## src/rtl/comparator_pkg.sv

```systemverilog
// Shared definitions for the cascadable magnitude comparator: result encoding,
// default operand width and slice width.
package comparator_pkg;

    localparam int unsigned DEFAULT_WIDTH = 1;
    localparam int unsigned SLICE_W       = 4;

    // One-hot result, bit order {GT, EQ, LT} matches the h/e/l output order.
    typedef enum logic [2:0] {
        RES_NONE = 3'b000,
        RES_LT   = 3'b001,
        RES_EQ   = 3'b010,
        RES_GT   = 3'b100
    } cmp_res_e;

endpackage

```

## src/rtl/comparator_slice.sv

```systemverilog
// Combinational 4-bit magnitude compare. Ties are resolved from the
// less-significant cascade inputs; the most-significant slice optionally
// applies the two's-complement correction.
module comparator_slice
    import comparator_pkg::*;
(
    input  logic [SLICE_W-1:0] a_i,
    input  logic [SLICE_W-1:0] b_i,
    input  logic               signed_i,
    input  logic               casc_h_i,
    input  logic               casc_l_i,
    output logic               h_o,
    output logic               e_o,
    output logic               l_o
);

    logic [SLICE_W-1:0] a_adj;
    logic [SLICE_W-1:0] b_adj;
    cmp_res_e           res;

    always_comb begin
        a_adj = a_i;
        b_adj = b_i;
        // Inverting the sign bits maps two's-complement order onto unsigned order.
        if (signed_i) begin
            a_adj[SLICE_W-1] = ~a_i[SLICE_W-1];
            b_adj[SLICE_W-1] = ~b_i[SLICE_W-1];
        end

        res = RES_EQ;
        if (a_adj > b_adj) begin
            res = RES_GT;
        end else if (a_adj < b_adj) begin
            res = RES_LT;
        end else if (casc_h_i) begin
            res = RES_GT;
        end else if (casc_l_i) begin
            res = RES_LT;
        end

        {h_o, e_o, l_o} = res;
    end

endmodule

```

## src/rtl/comparator.sv

```systemverilog
// Registered cascadable comparator: operands are extended to whole nibbles,
// compared by a chain of 4-bit slices, and the one-hot result is registered.
module comparator
    import comparator_pkg::*;
#(
    parameter int unsigned WIDTH  = DEFAULT_WIDTH,
    parameter int unsigned SIGNED = 0
) (
    input  logic             clk,
    input  logic             rst,
    input  logic [WIDTH-1:0] a,
    input  logic [WIDTH-1:0] b,
    input  logic             in_valid,
    input  logic             casc_h,
    input  logic             casc_e,
    input  logic             casc_l,
    output logic             h,
    output logic             e,
    output logic             l,
    output logic             out_valid
);

    localparam int unsigned NSLICE = (WIDTH + SLICE_W - 1) / SLICE_W;
    localparam int unsigned EXT_W  = NSLICE * SLICE_W;

    logic [EXT_W-1:0]  a_ext;
    logic [EXT_W-1:0]  b_ext;
    logic [NSLICE:0]   ch_h;
    logic [NSLICE:0]   ch_l;
    logic [NSLICE-1:0] ch_e;
    cmp_res_e          res_d;
    logic [2:0]        res_q;
    logic              vld_q;
    logic              unused_ok;

    always_comb begin
        if (SIGNED != 0) begin
            a_ext = EXT_W'($signed(a));
            b_ext = EXT_W'($signed(b));
        end else begin
            a_ext = EXT_W'(a);
            b_ext = EXT_W'(b);
        end
    end

    assign ch_h[0] = casc_h;
    assign ch_l[0] = casc_l;

    for (genvar g = 0; g < NSLICE; g++) begin : g_slice
        comparator_slice u_slice (
            .a_i      (a_ext[g*SLICE_W +: SLICE_W]),
            .b_i      (b_ext[g*SLICE_W +: SLICE_W]),
            .signed_i ((SIGNED != 0) && (g == NSLICE - 1)),
            .casc_h_i (ch_h[g]),
            .casc_l_i (ch_l[g]),
            .h_o      (ch_h[g+1]),
            .e_o      (ch_e[g]),
            .l_o      (ch_l[g+1])
        );
    end

    // An equal compare with neither casc_h nor casc_l already resolves to EQ,
    // so casc_e and the lower slices' equal flags carry no extra information.
    assign unused_ok = ^{casc_e, ch_e};

    always_comb begin
        res_d = cmp_res_e'({ch_h[NSLICE], ch_e[NSLICE-1], ch_l[NSLICE]});
    end

    always_ff @(posedge clk) begin
        if (rst) begin
            res_q <= '0;
            vld_q <= 1'b0;
        end else begin
            vld_q <= in_valid;
            if (in_valid) begin
                res_q <= res_d;
            end
        end
    end

    assign h         = res_q[2];
    assign e         = res_q[1];
    assign l         = res_q[0];
    assign out_valid = vld_q;

endmodule

```

## config.mk

```make
export PLATFORM = asap7
export DESIGN_NAME = comparator
export DESIGN_NICKNAME = d
export VERILOG_FILES = /design/src/rtl/comparator_pkg.sv /design/src/rtl/comparator_slice.sv /design/src/rtl/comparator.sv
export SDC_FILE = /design/constraint.sdc
export NUM_CORES = 1
export LEC_CHECK = 0
export BUFFER_PORTS_ARGS = -buffer_cell BUFx4_ASAP7_75t_R
export CORE_AREA = 1.2 1.2 5.3 5.5
export CORNER = TC
export CTS_BUF_LIST = BUFx16f_ASAP7_75t_R
export DETAILED_ROUTE_END_ITERATION = 12
export DIE_AREA = 0 0 6.5 6.7
export MAX_ROUTING_LAYER = M5
export SYNTH_ARGS = -nofsm -noshare
export SYNTH_HDL_FRONTEND = slang
export SYNTH_SLANG_ARGS = --single-unit
export TNS_END_PERCENT = 30
```

## constraint.sdc

```tcl
# times in ps, capacitances in fF
create_clock -name clk -period 130 [get_ports clk]
set_input_delay 19.5 -clock clk [delete_from_list [all_inputs] [get_ports clk]]
set_output_delay 19.5 -clock clk [all_outputs]
set_load 1 [all_outputs]
```

## asap7_excerpts/config.mk

```make
# Excerpt of asap7/config.mk
# A value set with ?= is a default, which the design's own settings replace.
export DONT_USE_CELLS          = *x1p*_ASAP7* *xp*_ASAP7*
export DONT_USE_CELLS          += SDF* ICG*
export IO_PLACER_H             ?= M4
export IO_PLACER_V             ?= M5
export PLACE_DENSITY ?= 0.60
export MIN_ROUTING_LAYER       ?= M2
export MIN_CLK_ROUTING_LAYER   ?= M4
export MAX_ROUTING_LAYER       ?= M7
```

## asap7_excerpts/tech.lef

```lef
# Excerpt of asap7/lef/asap7_tech_1x_201209.lef
LAYER M2
  TYPE ROUTING ;
  DIRECTION HORIZONTAL ;
  WIDTH 0.018 ;
  PITCH 0.045 0.036 ;
END M2
LAYER M3
  TYPE ROUTING ;
  DIRECTION VERTICAL ;
  PITCH 0.036 ;
  WIDTH 0.018 ;
END M3
LAYER M4
  TYPE ROUTING ;
  DIRECTION HORIZONTAL ;
  PITCH 0.048 ;
  WIDTH 0.024 ;
END M4
LAYER M5
  TYPE ROUTING ;
  DIRECTION VERTICAL ;
  PITCH 0.048 ;
  WIDTH 0.024 ;
END M5
LAYER M6
  TYPE ROUTING ;
  DIRECTION HORIZONTAL ;
  PITCH 0.064 ;
  WIDTH 0.032 ;
END M6
LAYER M7
  TYPE ROUTING ;
  DIRECTION VERTICAL ;
  PITCH 0.064 ;
  WIDTH 0.032 ;
  TYPE ROUTING ;
  DIRECTION VERTICAL ;
END M7
# Excerpt of asap7/lef/asap7sc7p5t_28_R_1x_220121a.lef
SITE asap7sc7p5t
  CLASS CORE ;
  SIZE 0.054 BY 0.270 ;
END asap7sc7p5t
```

## asap7_excerpts/setRC.tcl

```tcl
# Excerpt of asap7/setRC.tcl
# Resistance in kohm and capacitance in fF, per um of wire. Final timing uses extracted values instead.
set_layer_rc -layer M2 -resistance 4.62311E-02 -capacitance 1.84542E-01
set_layer_rc -layer M3 -resistance 3.63251E-02 -capacitance 1.53955E-01
set_layer_rc -layer M4 -resistance 2.03083E-02 -capacitance 1.89434E-01
set_layer_rc -layer M5 -resistance 1.93005E-02 -capacitance 1.71593E-01
set_layer_rc -layer M6 -resistance 1.18619E-02 -capacitance 1.76146E-01
set_layer_rc -layer M7 -resistance 1.25311E-02 -capacitance 1.47030E-01
set_wire_rc -signal -resistance 3.23151E-02 -capacitance 1.73323E-01
set_wire_rc -clock -resistance 5.13971E-02 -capacitance 1.44549E-01
```

## asap7_excerpts/cells.lib

```liberty
/* Parts of the Liberty data used for synthesis and timing (excerpt, values as in the source).
   Cells: for some kinds of gate, the type with the most instances after synthesis of the first run.
   It also covers part of the worst setup path after layout of the first run. Some of that path's
   arcs have their delay table, with only the index points near the path's slews and loads. Further
   tables are examples, with their first few index points only. Units and nominal conditions, the
   same in each file, are given once. Everything else is left out. */
/* asap7/lib/NLDM/asap7sc7p5t_AO_RVT_TT_nldm_211120.lib.gz */
library (asap7sc7p5t_AO_RVT_TT_nldm_211120) {
  delay_model : table_lookup;
  capacitive_load_unit (1,ff);
  leakage_power_unit : "1pW";
  time_unit : "1ps";
  voltage_unit : "1V";
  input_threshold_pct_fall : 50;
  input_threshold_pct_rise : 50;
  nom_temperature : 25;
  nom_voltage : 0.7;
  output_threshold_pct_fall : 50;
  output_threshold_pct_rise : 50;
  slew_lower_threshold_pct_fall : 10;
  slew_lower_threshold_pct_rise : 10;
  slew_upper_threshold_pct_fall : 90;
  slew_upper_threshold_pct_rise : 90;
  operating_conditions (PVT_0P7V_25C) {
    process : 1;
    temperature : 25;
    voltage : 0.7;
  }
  cell (AOI211x1_ASAP7_75t_R) {
    area : 0.17496;
    leakage_power () {
      value : 89.8689;
    }
    pin (Y) {
      direction : output;
      function : "(!A1 * !B * !C) + (!A2 * !B * !C)";
    }
    pin (A1) {
      direction : input;
      capacitance : 0.821352;
      rise_capacitance : 0.813361;
      fall_capacitance : 0.821352;
    }
    pin (A2) {
      direction : input;
      capacitance : 0.905058;
      rise_capacitance : 0.889274;
      fall_capacitance : 0.905058;
    }
    pin (B) {
      direction : input;
      capacitance : 0.880672;
      rise_capacitance : 0.866963;
      fall_capacitance : 0.880672;
    }
    pin (C) {
      direction : input;
      capacitance : 0.96419;
      rise_capacitance : 0.96419;
      fall_capacitance : 0.96351;
    }
  }
}
/* asap7/lib/NLDM/asap7sc7p5t_INVBUF_RVT_TT_nldm_220122.lib.gz */
library (asap7sc7p5t_INVBUF_RVT_TT_nldm_211120) {
  lu_table_template (delay_template_7x7_x1) {
    variable_1 : input_net_transition;
    variable_2 : total_output_net_capacitance;
  }
  cell (BUFx4f_ASAP7_75t_R) {
    area : 0.11664;
    pin (Y) {
      direction : output;
      function : "A";
      timing () {
        related_pin : "A";
        timing_sense : positive_unate;
        timing_type : combinational;
        cell_rise (delay_template_7x7_x1) {
          index_1 ("10, 20");
          index_2 ("2.88, 5.76");
          values ( \
            "18.1406, 21.4667", \
            "21.4466, 24.7324" \
          );
        }
      }
    }
    pin (A) {
      direction : input;
      capacitance : 1.00419;
      rise_capacitance : 1.00419;
      fall_capacitance : 1.00375;
    }
  }
  cell (INVx1_ASAP7_75t_R) {
    area : 0.04374;
    leakage_power () {
      value : 51.1588;
    }
    pin (Y) {
      direction : output;
      function : "!A";
      timing () {
        related_pin : "A";
        timing_sense : negative_unate;
        timing_type : combinational;
        cell_rise (delay_template_7x7_x1) {
          index_1 ("20, 40, 80");
          index_2 ("0.72, 1.44");
          values ( \
            "11.5932, 15.2686", \
            "15.6899, 20.6986", \
            "21.0838, 28.1233" \
          );
        }
      }
    }
    pin (A) {
      direction : input;
      capacitance : 0.619928;
      rise_capacitance : 0.619928;
      fall_capacitance : 0.619647;
    }
  }
}
/* asap7/lib/NLDM/asap7sc7p5t_OA_RVT_TT_nldm_211120.lib.gz */
library (asap7sc7p5t_OA_RVT_TT_nldm_211120) {
  cell (OA21x2_ASAP7_75t_R) {
    area : 0.10206;
    leakage_power () {
      value : 177.822;
    }
    pin (Y) {
      direction : output;
      function : "(A1 * B) + (A2 * B)";
    }
    pin (A1) {
      direction : input;
      capacitance : 0.554684;
      rise_capacitance : 0.547145;
      fall_capacitance : 0.554684;
    }
    pin (A2) {
      direction : input;
      capacitance : 0.584891;
      rise_capacitance : 0.583924;
      fall_capacitance : 0.584891;
    }
    pin (B) {
      direction : input;
      capacitance : 0.572654;
      rise_capacitance : 0.572654;
      fall_capacitance : 0.565111;
    }
  }
}
/* asap7/lib/NLDM/asap7sc7p5t_SEQ_RVT_TT_nldm_220123.lib */
library (asap7sc7p5t_SEQ_RVT_TT_nldm_220123) {
  lu_table_template (delay_template_7x7) {
    variable_1 : input_net_transition;
    variable_2 : total_output_net_capacitance;
  }
  power_lut_template (passive_power_template_7x1) {
    variable_1 : input_transition_time;
  }
  cell (DFFHQNx1_ASAP7_75t_R) {
    area : 0.2916;
    leakage_power () {
      value : 229.737;
    }
    pin (QN) {
      direction : output;
      function : "IQN";
      timing () {
        related_pin : "CLK";
        timing_sense : non_unate;
        timing_type : rising_edge;
        cell_fall (delay_template_7x7) {
          index_1 ("5, 10, 20");
          index_2 ("0.72, 1.44, 2.88");
          values ( \
            "45.3965, 50.6291, 58.9449", \
            "47.1353, 52.3665, 60.6831", \
            "50.4067, 55.6394, 63.9543" \
          );
        }
      }
    }
    pin (CLK) {
      direction : input;
      capacitance : 0.474736;
      rise_capacitance : 0.474467;
      fall_capacitance : 0.474736;
      internal_power () {
        when : "(!D * !QN)";
        fall_power (passive_power_template_7x1) {
          index_1 ("5, 10");
          values ( \
            "0.573837, 0.570405" \
          );
        }
      }
    }
    pin (D) {
      direction : input;
      capacitance : 0.558822;
      rise_capacitance : 0.558822;
      fall_capacitance : 0.555706;
    }
    ff (IQN,IQNN) {
      clocked_on : "CLK";
      next_state : "!D";
    }
  }
}
```

======== Word-level counts from Yosys, hierarchy flattened ========
Cells that the tools add are included.
word-level totals
  memory bits (writable) .................. 0
  bits in latches ......................... 0
  bits in read-only memories .............. 0
  output and inout port bits .............. 4
  memories ................................ 0
  register bits after elaboration ......... 4
cells by class
  reduce and logical (&&, ||, !) cells .... 0
  shift operators ......................... 0
  $add $sub $neg .......................... 0
  multiply operators ...................... 0
  bitwise gates (word level) .............. 0
  magnitude comparators ................... 2
  equality and inequality tests ........... 0
  mux-type cells .......................... 4
  div/mod/pow operators ................... 0
operator list
  operator            count
  two-way mux 3 bit   3
  two-way mux 2 bit   1
  > comparator 1 bit  1
  < comparator 1 bit  1

======== Longest topological paths before layout ========
Gate-level depths: netlist of the first run.
  word-level depth ........................ 4
  gate-level depth with buffers ........... 3
  gate-level depth less buffers ........... 3

======== Modules after synthesis ========
Synthesis of the first run repeated with hierarchy kept, for this count alone.
unflattened totals
  cell total of the unflattened synthesis .. 43
  area, all modules ....................... 5.118 um^2
modules (own cells, without submodules)
  module            area each (um^2)  cells an instance  seq. area each (um^2)  instances
  comparator_slice  2.624             22                 0.000                  1
  comparator        2.493             21                 1.166                  1

======== Worst setup path before layout of the first run ========
No wires, ideal clock.
  path type ............................... input -> register
  start point ............................. input port a
  end point ............................... register res_q[1]
  slack ................................... 1.3 ps
  data required time ...................... 109.4 ps
  buffers on the path ..................... 0
  arrival ................................. 108.2 ps
  stages .................................. 3
  setup time .............................. 20.6 ps
  cells stage by stage .................... XOR2x1 > OR5x1 > NAND2x2
on the way
  cells in the longest elaborated chain, start to end .. 3
ends and longest elaborated chain
  element               RTL line                source
  from (decl)           comparator.sv:11        input logic [WIDTH-1:0] a,
  < comparator 1 bit    comparator_slice.sv:33  end else if (a_adj < b_adj) begin
  two-way mux 3 bit     comparator_slice.sv:33
  two-way mux 3 bit *   comparator_slice.sv:31  if (a_adj > b_adj) begin
  to (signal assigned)  comparator.sv:77        res_q <= res_d;
  to (decl)             comparator.sv:32        logic [2:0] res_q;
Every way passes the cells marked *; elsewhere a longest branch is shown, timed or not.
A chain may end at the register's enable or synchronous reset.

======== Worst setup path in the final report of the first run ========
  start point ............................. register res_q[1]
  end point ............................... output port e
RTL lines
  element    RTL line          source
  to (decl)  comparator.sv:18  output logic e,
No word-level cell between the ends.

======== Use of the excerpt's cells after synthesis of the first run ========
cells by type
  cell             count  area (um^2)
  INVx1            8      0.350
  DFFHQNx1         4      1.166
  OA21x2           2      0.204
  AOI211x1         1      0.175
  other types (8)  8      0.948
  total            23     2.843

======== Slew, load and delay along the final worst setup path of the first run ========
Extracted parasitics: loads include the wires, and delays are computed at the effective capacitance, not at the whole load.
start of the path
  path type ............................... register -> output
  launch clock arrival .................... 34.0 ps
arc by arc
  cell      arc      transitions  wire delay to the input (ps)  slew at the input (ps)  fanout  output load (fF)  arc delay (ps)
  DFFHQNx1  CLK->QN  rise->fall   0.0                           6.5                     2       1.28              50.0
  INVx1     A->Y     fall->rise   0.1                           23.4                    1       1.07              14.2
  BUFx4f    A->Y     rise->rise   0.1                           15.9                    1       1.17              18.1
end of the path
  arrival ................................. 116.5 ps
  data required time ...................... 110.5 ps
  slack ................................... -6.0 ps

==> flow_metrics.env, run 1 <==
export IMPL_yosysUniqueCellTypes=12
export IMPL_maxSlewHeadroom_pct=92.06
export IMPL_gp_congestion=0.4574
export IMPL_syn_area_per_cell_um2=0.1236
export IMPL_wl_um=57
export IMPL_synthesis_nets=31
export IMPL_vias_per_cell=3.577
export IMPL_die_y_um=6.700
export IMPL_cp_cell_sequence="INVx1, BUFx4f"
export IMPL_insertedDiodeCount=0
export IMPL_place_hpwl_um=48.10
export IMPL_holdBufCountCts=0
export IMPL_numCtsBuffers=3
export IMPL_critPathSlowestCell="DFFHQNx1"
export IMPL_synth_top_area_share_pct=41.03
export IMPL_cts_sinks=4
export IMPL_design_area_um2=6.197
export IMPL_hold_slack_ps=19.86
export IMPL_core_rowCount=15
export IMPL_clkLatencyLatePin_ps=34
export IMPL_grt_pass1_vias=270
export IMPL_criticalPathCategory="flip-flop to primary output"
export IMPL_htreeDepth=1
export IMPL_tightest_slew_ps=25.41
export IMPL_cp_required_ps=111
export IMPL_grt_max_degree=5
export IMPL_die_w_um=6.500
export IMPL_worst_ep_arrival_time_ps=117
export IMPL_layout_nets=51
export IMPL_ctsLongestPathBuffers=2
export IMPL_max_freq_ghz=7.351
export IMPL_crit_start="res_q[1]"
export IMPL_synth_most_common_cell="INVx1"
export IMPL_overflow=0
export IMPL_cap_violations=0
export IMPL_async_reset_ff_share_pct=0
export IMPL_die_area_um2=43.55
export IMPL_ios=12
export IMPL_drc=0
export IMPL_port_buffers=10
export IMPL_setup_violations=4
export IMPL_wl_m4_um=9
export IMPL_finClkSkew_ps=0
export IMPL_cts_tree="built"
export IMPL_synth_area_top_cells="DFFHQNx1 41%, INVx1 12%, OA21x2 7.2%"
export IMPL_root_buffer="BUFx16f"
export IMPL_fin_ws_ps=-6.032
export IMPL_drive_gt1_share_pct=58.54
export IMPL_hp_class="primary input to flip-flop"
export IMPL_drt_m2_wl_um=24
export IMPL_drtAntennaViolNets=0
export IMPL_netlist_instances=23
export IMPL_area_growth_synth_to_final_pct=118.0
export IMPL_post_route_min_period_ps=136.0
export IMPL_crit_fanout=2
export IMPL_ys_warnings_count=1
export IMPL_clk_pin_slew_ps=6
export IMPL_max_stage_delay_ps=50
export IMPL_wl_per_cell_um=0.8028
export IMPL_peakVddDrop_mv=9.989
export IMPL_power_mw=0.2511
export IMPL_period_share_pct=104.6
export IMPL_status="finished, violations left"
export IMPL_slew_violations=0
export IMPL_yosysSeqAreaShare_pct=41.03
export IMPL_wl_m3_um=19
export IMPL_cp_start_kind="flip-flop"
export IMPL_path_buf_inv=2
export IMPL_rr_startpoint="res_q[2]"
export IMPL_finalHoldViolCount=0
export IMPL_synthTopCellsByCount="8 x INVx1, 4 x DFFHQNx1, 2 x OA21x2"
export IMPL_syn_area_um2=2.843
export IMPL_synth_seq_cells=4
export IMPL_drtPass1Iterations=1
export IMPL_synth_top_area_cell="DFFHQNx1"
export IMPL_grt_pass1_wl_um=108
export IMPL_synthFlopType="DFFHQNx1"
export IMPL_crit_family="flip-flops"
export IMPL_track_usage_pct=3.032
export IMPL_place_area_um2=5.001
export IMPL_coreArea_um2=16.40
export IMPL_first_iter_violations=0
export IMPL_hp_start="rst"
export IMPL_violations="negative setup slack"
export IMPL_worstSetupEndpointType="primary output"
export IMPL_via_count=254
export IMPL_initial_utilization_pct=17.33
export IMPL_rsz0062_at_grt="true"
export IMPL_leakagePower_nw=5.837
export IMPL_p_per_area_nw_per_um2=40530
[layout by cell type (no fill, tap or decap)]
| cell type | instances |
|---|---|
| AOI211x1 | 1 |
| BUFx4f | 4 |
| BUFx4 | 6 |
| DFFHQNx1 | 4 |
| XOR2x1 | 1 |
| MAJx2 | 1 |
| INVx1 | 8 |
| AND2x2 | 1 |
| OR5x1 | 1 |
| BUFx3 | 5 |
| BUFx16f | 3 |
| OR3x1 | 1 |
| OA21x2 | 2 |
| NAND2x2 | 1 |
| OA211x2 | 1 |
| AO21x1 | 1 |
[repair_timing]
| item | 4_1_cts | 5_1_grt |
|---|---|---|
| setup buffers | 2 | 0 |
| endpoints found under the setup margin | 4 | 5 |
| gates resized for setup | 4 | 0 |
| pin swaps | 0 | 0 |
| gates cloned | 0 | 0 |
[stage by stage]
stage | TNS, ps | cells | setup WS (ps) | utilization [%]
finish | -19.16 | 71 | -6.032 | 37.78
global route | -37.97 | 71 | -10.26 | 37.78
CTS | -20.34 | 71 | -7.122 | 37.78
detailed placement | -27.91 | 66 | -27.73 | 30.49
global placement | -26.99 | 66 | -26.99 | 30.49
floorplan | 0 | 23 | 1.258 | -
[path summary, 6_finish.rpt]
kind | end | slack, ps | cells after the start
hold reg to reg | res_q[1] | 66 | 2
hold / removal | res_q[0] | 20 | 3
setup reg to reg | res_q[2] | -4 | 4
setup / recovery | e | -6 | 2
[metal layers]
metal	GRT usage, %	up-vias	share of wire [%]
M1	-	109	-
M2	4.184	121	42
M3	3.125	16	33
M4	3.007	8	16
M5	1.543	0	5.3
M6	-	0	0
M7	-	-	0
[power by group]
part,leakage (nW),switching (mW),internal [mW]
clock,1.53,0.0286,0.159
combinational,3.40,0.00855,0.0154
sequential,0.902,0.000748,0.0393
total,5.84,0.0379,0.213
[cell type report]
type                       instances  area (um2)
tap                               30      0.8748
fill                              86       10.21
timing repair buffer              15       1.516
multi-input combinational         11       1.327
clock buffer                       3      0.9623
sequential                         4       1.166
inverter                           8      0.3499
[sequential cells by signal, indices dropped and copies added, names as in the netlist]
signal / count
out_valid: 1
res_q: 3
[cells by family (layout without fill, tap and decap cells)]
kind of cell             Yosys count  count (layout)  share of synthesized area (%)
buffers and inverters              8              26                          12.31
AO/OA/AOI/OAI                      5               5                          20.51
flip-flops                         4               4                          41.03
AND/OR/NAND/NOR                    4               4                          15.38
adder cells (fa/ha/maj)            1               1                          4.615
XOR/XNOR                           1               1                          6.154
[worst register-to-register path, stage delays in order, from the launching register on]
cell,delay (ps)
DFFHQNx1,45
INVx1,16
BUFx3,20
OA21x2,19
OA21x2,21
No activity file was read; power rests on OpenSTA's default activity.
==> run 2: changes to the inputs <==
- CORE_AREA: 1.2 1.2 5.3 5.5 -> 1 1 5.1 5.3
- DIE_AREA: 0 0 6.5 6.7 -> 0 0 6.1 6.3
- GPL_ROUTABILITY_DRIVEN: not set -> 0
- PLACE_DENSITY: not set -> 0.48
==> run 2 against run 1 <==
The flow still finishes with violations (negative setup slack). Total power decreased by 0.25%. Largest power group unchanged. Core utilization down 0.53 points. Critical endpoint is now l. Worst setup slack improved by 1.0 ps.
==> flow_metrics.env, run 2 (synthesis results as in run 1) <==
export IMPL_port_buffers=10
export IMPL_post_route_min_period_ps=135.0
export IMPL_dp_cells=66
export IMPL_setup_violations=4
export IMPL_grt_pass1_vias=259
export IMPL_worstSetupEndpointType="primary output"
export IMPL_cap_violations=0
export IMPL_wl_per_cell_um=0.7857
export IMPL_drive_gt1_share_pct=57.50
export IMPL_first_iter_violations=4
export IMPL_worst_ep_arrival_time_ps=116
export IMPL_ctsLongestPathBuffers=2
export IMPL_fin_ws_ps=-5.023
export IMPL_drtAntennaViolNets=0
export IMPL_grt_max_degree=5
export IMPL_drc=0
export IMPL_insertedDiodeCount=0
export IMPL_coreArea_um2=16.40
export IMPL_ios=12
export IMPL_crit_fanout=2
export IMPL_place_hpwl_um=50.60
export IMPL_cp_required_ps=111
export IMPL_hold_slack_ps=20.59
export IMPL_design_area_um2=6.109
export IMPL_leakagePower_nw=5.690
export IMPL_cts_sinks=4
export IMPL_die_y_um=6.300
export IMPL_switching_share_pct=15.14
export IMPL_overflow=0
export IMPL_clkLatencyLatePin_ps=33
export IMPL_max_freq_ghz=7.406
export IMPL_numCtsBuffers=3
export IMPL_die_area_um2=38.43
export IMPL_stdcell_count=70
export IMPL_finalHoldViolCount=0
export IMPL_p_int_mw=0.2126
export IMPL_via_count=238
export IMPL_post_place_ws_ps=-28.01
export IMPL_p_per_area_nw_per_um2=41010
export IMPL_wl_um=55
export IMPL_top_register="res_q"
export IMPL_cts_tree="built"
export IMPL_initial_utilization_pct=17.33
export IMPL_fin_util_pct=37.24
export IMPL_place_area_um2=5.001
export IMPL_core_rowCount=15
export IMPL_drtPass1Iterations=2
export IMPL_tightest_slew_ps=25.64
export IMPL_peakVddDrop_mv=7.963
export IMPL_hp_class="primary input to flip-flop"
export IMPL_tns_ps=-15.08
export IMPL_criticalPathCategory="flip-flop to primary output"
export IMPL_vias_per_cell=3.400
export IMPL_violations="negative setup slack"
export IMPL_combPwrFrac_pct=9.2
export IMPL_layout_nets=50
export IMPL_cp_start_kind="flip-flop"
export IMPL_status="finished, violations left"
export IMPL_pwr_share_clk_pct=74.8
export IMPL_largest_register_ffs=3
export IMPL_mostFrequentLayoutCells="8 x INVx1, 6 x BUFx4, 4 x DFFHQNx1, 4 x BUFx4f, 4 x BUFx3"
export IMPL_fillers=88
export IMPL_seqPwrFrac_pct=16.0
export IMPL_holdBufCountCts=0
export IMPL_finClkSkew_ps=0
export IMPL_clk_pin_slew_ps=6
export IMPL_rsz0062_at_grt="true"
export IMPL_grt_pass1_wl_um=94
export IMPL_final_common_cell="INVx1"
export IMPL_period_share_pct=103.9
export IMPL_root_buffer="BUFx16f"
export IMPL_area_growth_synth_to_final_pct=114.9
export IMPL_p_switching_mw=0.03794
export IMPL_slew_violations=0
export IMPL_maxSlewHeadroom_pct=91.99
export IMPL_die_w_um=6.100
export IMPL_track_usage_pct=2.879
export IMPL_power_mw=0.2505
export IMPL_htreeDepth=1
[run 2: routing by layer]
metal | GRT usage, % | wire length (um) | up-vias
M2 | 3.795 | 22 | 111
M6 | - | 0 | 0
M4 | 1.147 | 4 | 7
M7 | - | 0 | -
M1 | - | - | 106
M5 | 2.829 | 5 | 0
M3 | 3.417 | 23 | 14
[run 2: worst paths after layout]
path / from / end / slack, ps / cells after the start
max: res_q[0] / l / -5 / 2
min: rst / res_q[0] / 21 / 3
max reg2reg: res_q[2] / res_q[2] / -2 / 4
min reg2reg: res_q[1] / res_q[1] / 66 / 2
[run 2: final cells by class]
class	count	area, um2	share of cell area, %
well taps	30	0.8748	14.32
inverters	8	0.3499	5.728
clock buffers	3	0.9623	15.75
repair buffers	14	1.429	23.39
flip-flops and latches	4	1.166	19.09
multi-input cells	11	1.327	21.72
[run 2: what timing repair did]
item                       4_1_cts  5_1_grt
setup endpoints to repair        4        5
setup buffers                    1        0
gates resized for setup          4        0
[run 2: power by group through the flow]
stage / sequential (mW) / clock, mW / combinational (mW)
floorplan: 0.0405 / 0 / 0.00888
global placement: 0.0406 / 0 / 0.0217
global route: 0.0401 / 0.193 / 0.0241
finish: 0.0400 / 0.187 / 0.0231
CTS: 0.0400 / 0.189 / 0.0234
detailed placement: 0.0406 / 0 / 0.0220
[run 2: critical path, cell delays in order (launching register included)]
cell and delay (ps):
DFFHQNx1 50, INVx1 14, BUFx4f 18
==> run 3: changes to the inputs <==
- clock period: 130 -> 110 ps (I/O delays scaled with it)
==> run 3 against run 2 <==
Core utilization up 0.53 points. Design area up 1.4%. Total power increased by 18%. Combinational power is 23% higher. Register-to-register slack worse by 21 ps. Routed wire length rose by 11%. Clock skew stayed put. Clock power is 18% higher. Worst setup slack got worse by 19 ps. Flip-flop and latch count stayed put. Highest routed layer unchanged. Sequential power is 18% higher. The flow still finishes with violations (negative setup slack).
==> flow_metrics.env, run 3 (synthesis results as in run 1) <==
export IMPL_grt_pass1_wl_um=103
export IMPL_r2r_slack_ps=-24
export IMPL_rr_worst_depth=4
export IMPL_fin_ws_ps=-23.84
export IMPL_grt_pass1_vias=272
export IMPL_drtAntennaViolNets=0
export IMPL_die_y_um=6.300
export IMPL_finalHoldViolCount=0
export IMPL_drtPass1Iterations=1
export IMPL_drive_gt1_share_pct=58.54
export IMPL_worst_ep_arrival_time_ps=117
export IMPL_root_buffer="BUFx16f"
export IMPL_cap_violations=0
export IMPL_criticalPathCategory="flip-flop to primary output"
export IMPL_holdBufCountCts=0
export IMPL_overflow=0
export IMPL_hp_start="rst"
export IMPL_insertedDiodeCount=0
export IMPL_mostFrequentLayoutCells="8 x INVx1, 6 x BUFx4, 5 x BUFx3"
export IMPL_die_w_um=6.100
export IMPL_rsz0062_at_grt="true"
export IMPL_finClkSkew_ps=0
export IMPL_slew_violations=0
export IMPL_p_per_area_nw_per_um2=47910
export IMPL_clkLatencyLatePin_ps=34
export IMPL_cp_start_kind="flip-flop"
export IMPL_period_share_pct=121.7
export IMPL_leakagePower_nw=5.838
export IMPL_stdcell_count=71
export IMPL_hp_class="primary input to flip-flop"
export IMPL_area_growth_synth_to_final_pct=118.0
export IMPL_holdPathEnd="res_q[0]"
export IMPL_htreeDepth=1
export IMPL_via_count=253
export IMPL_max_stage_delay_ps=51
export IMPL_port_buffers=10
export IMPL_wl_per_cell_um=0.8592
export IMPL_grtUsagem2_pct=3.976
export IMPL_core_rowCount=15
export IMPL_power_mw=0.2969
export IMPL_vias_per_cell=3.563
export IMPL_crit_fanout=2
export IMPL_track_usage_pct=3.074
export IMPL_violations="negative setup slack"
export IMPL_coreArea_um2=16.40
export IMPL_drc=0
export IMPL_cp_required_ps=94
export IMPL_first_iter_violations=0
export IMPL_die_area_um2=38.43
export IMPL_maxSlewHeadroom_pct=91.86
export IMPL_numCtsBuffers=3
export IMPL_dp_cells=66
export IMPL_worstSetupEndpointType="primary output"
export IMPL_ctsLongestPathBuffers=2
export IMPL_m3_usage_pct=3.906
export IMPL_path_buf_inv=2
export IMPL_status="finished, violations left"
export IMPL_switching_share_pct=15.10
export IMPL_grt_max_degree=5
export IMPL_fin_util_pct=37.78
export IMPL_crit_family="flip-flops"
export IMPL_ios=12
export IMPL_crit_start="res_q[1]"
export IMPL_fillers=90
export IMPL_final_common_cell="INVx1"
export IMPL_setup_violations=7
export IMPL_wl_um=61
export IMPL_pwr_share_clk_pct=74.5
export IMPL_p_int_mw=0.2520
export IMPL_largest_register_ffs=3
export IMPL_peakVddDrop_mv=9.435
export IMPL_initial_utilization_pct=17.33
export IMPL_layout_nets=51
export IMPL_cts_tree="built"
export IMPL_use_m4_pct=2.867
export IMPL_hold_path_depth=3
export IMPL_top_usage_layer="M2"
export IMPL_critPathSlowestCell="DFFHQNx1"
export IMPL_p_switching_mw=0.04483
export IMPL_combPwrFrac_pct=9.6
export IMPL_seqPwrFrac_pct=16.0
export IMPL_tns_ps=-126.2
export IMPL_cts_sinks=4
export IMPL_tightest_slew_ps=26.06
export IMPL_post_route_min_period_ps=133.8
export IMPL_rr_startpoint="res_q[2]"
export IMPL_reg2reg_to="res_q[2]"
export IMPL_top_register="res_q"
export IMPL_clk_pin_slew_ps=7
export IMPL_cp_cell_sequence="INVx1, BUFx4f"
export IMPL_max_freq_ghz=7.472
run 3: changes by cell type in the layout (fill, tap and decap cells not counted), sizes merged:
cell and delta:
BUF +1
run 3: routing by layer:
metal | routed length, um | part of all wire, %
M7 | 0 | 0
M6 | 0 | 0
M5 | 2 | 3.3
M4 | 9 | 15
M3 | 27 | 44
M2 | 22 | 36
run 3: per-stage QoR:
step	worst slack [ps]	hold WS [ps]	instance area, um2
after floorplan	-8.727	19.20	2.843
after global placement	-36.88	52.36	5.001
after detailed placement	-37.93	52.64	5.001
after CTS	-24.31	17.22	6.197
after global routing	-27.51	18.40	6.197
final	-23.84	17.63	6.197
run 3: power groups by stage:
stage,sequential [mW],combinational [mW],clock [mW]
after detailed placement,0.0480,0.0259,0
after global placement,0.0479,0.0256,0
after floorplan,0.0479,0.0104,0
after CTS,0.0474,0.0287,0.223
after global routing,0.0475,0.0297,0.225
final,0.0474,0.0284,0.221
run 3: tightest hold or removal path: stages:
cell and delay [ps]:
BUFx4 21, AO21x1 15, AOI211x1 9
run 3: worst max-delay path by stage:
| stage | to | slack (ps) | cells past startpoint |
|---|---|---|---|
| 2_1_floorplan | res_q[1] | -9 | 3 |
| 3_3_place_gp | res_q[1] | -37 | 4 |
| 3_5_place_dp | res_q[1] | -38 | 4 |
| 4_1_cts | e | -24 | 2 |
| 5_1_grt | res_q[2] | -28 | 4 |
| 6_report | e | -24 | 2 |
run 3: area by class of cell:
| class | instances | area, um2 | share of cell area [%] |
|---|---|---|---|
| sequential | 4 | 1.166 | 18.82 |
| timing repair buffer | 15 | 1.516 | 24.47 |
| tap | 30 | 0.8748 | 14.12 |
| inverter | 8 | 0.3499 | 5.647 |
| multi-input combinational | 11 | 1.327 | 21.41 |
| clock buffer | 3 | 0.9623 | 15.53 |
run 3: timing repair:
action	in CTS	in global routing
resized for setup	4	0
endpoints found under the hold margin	0	0
setup endpoints to repair	6	7
setup buffers	2	0
pin swaps	0	2
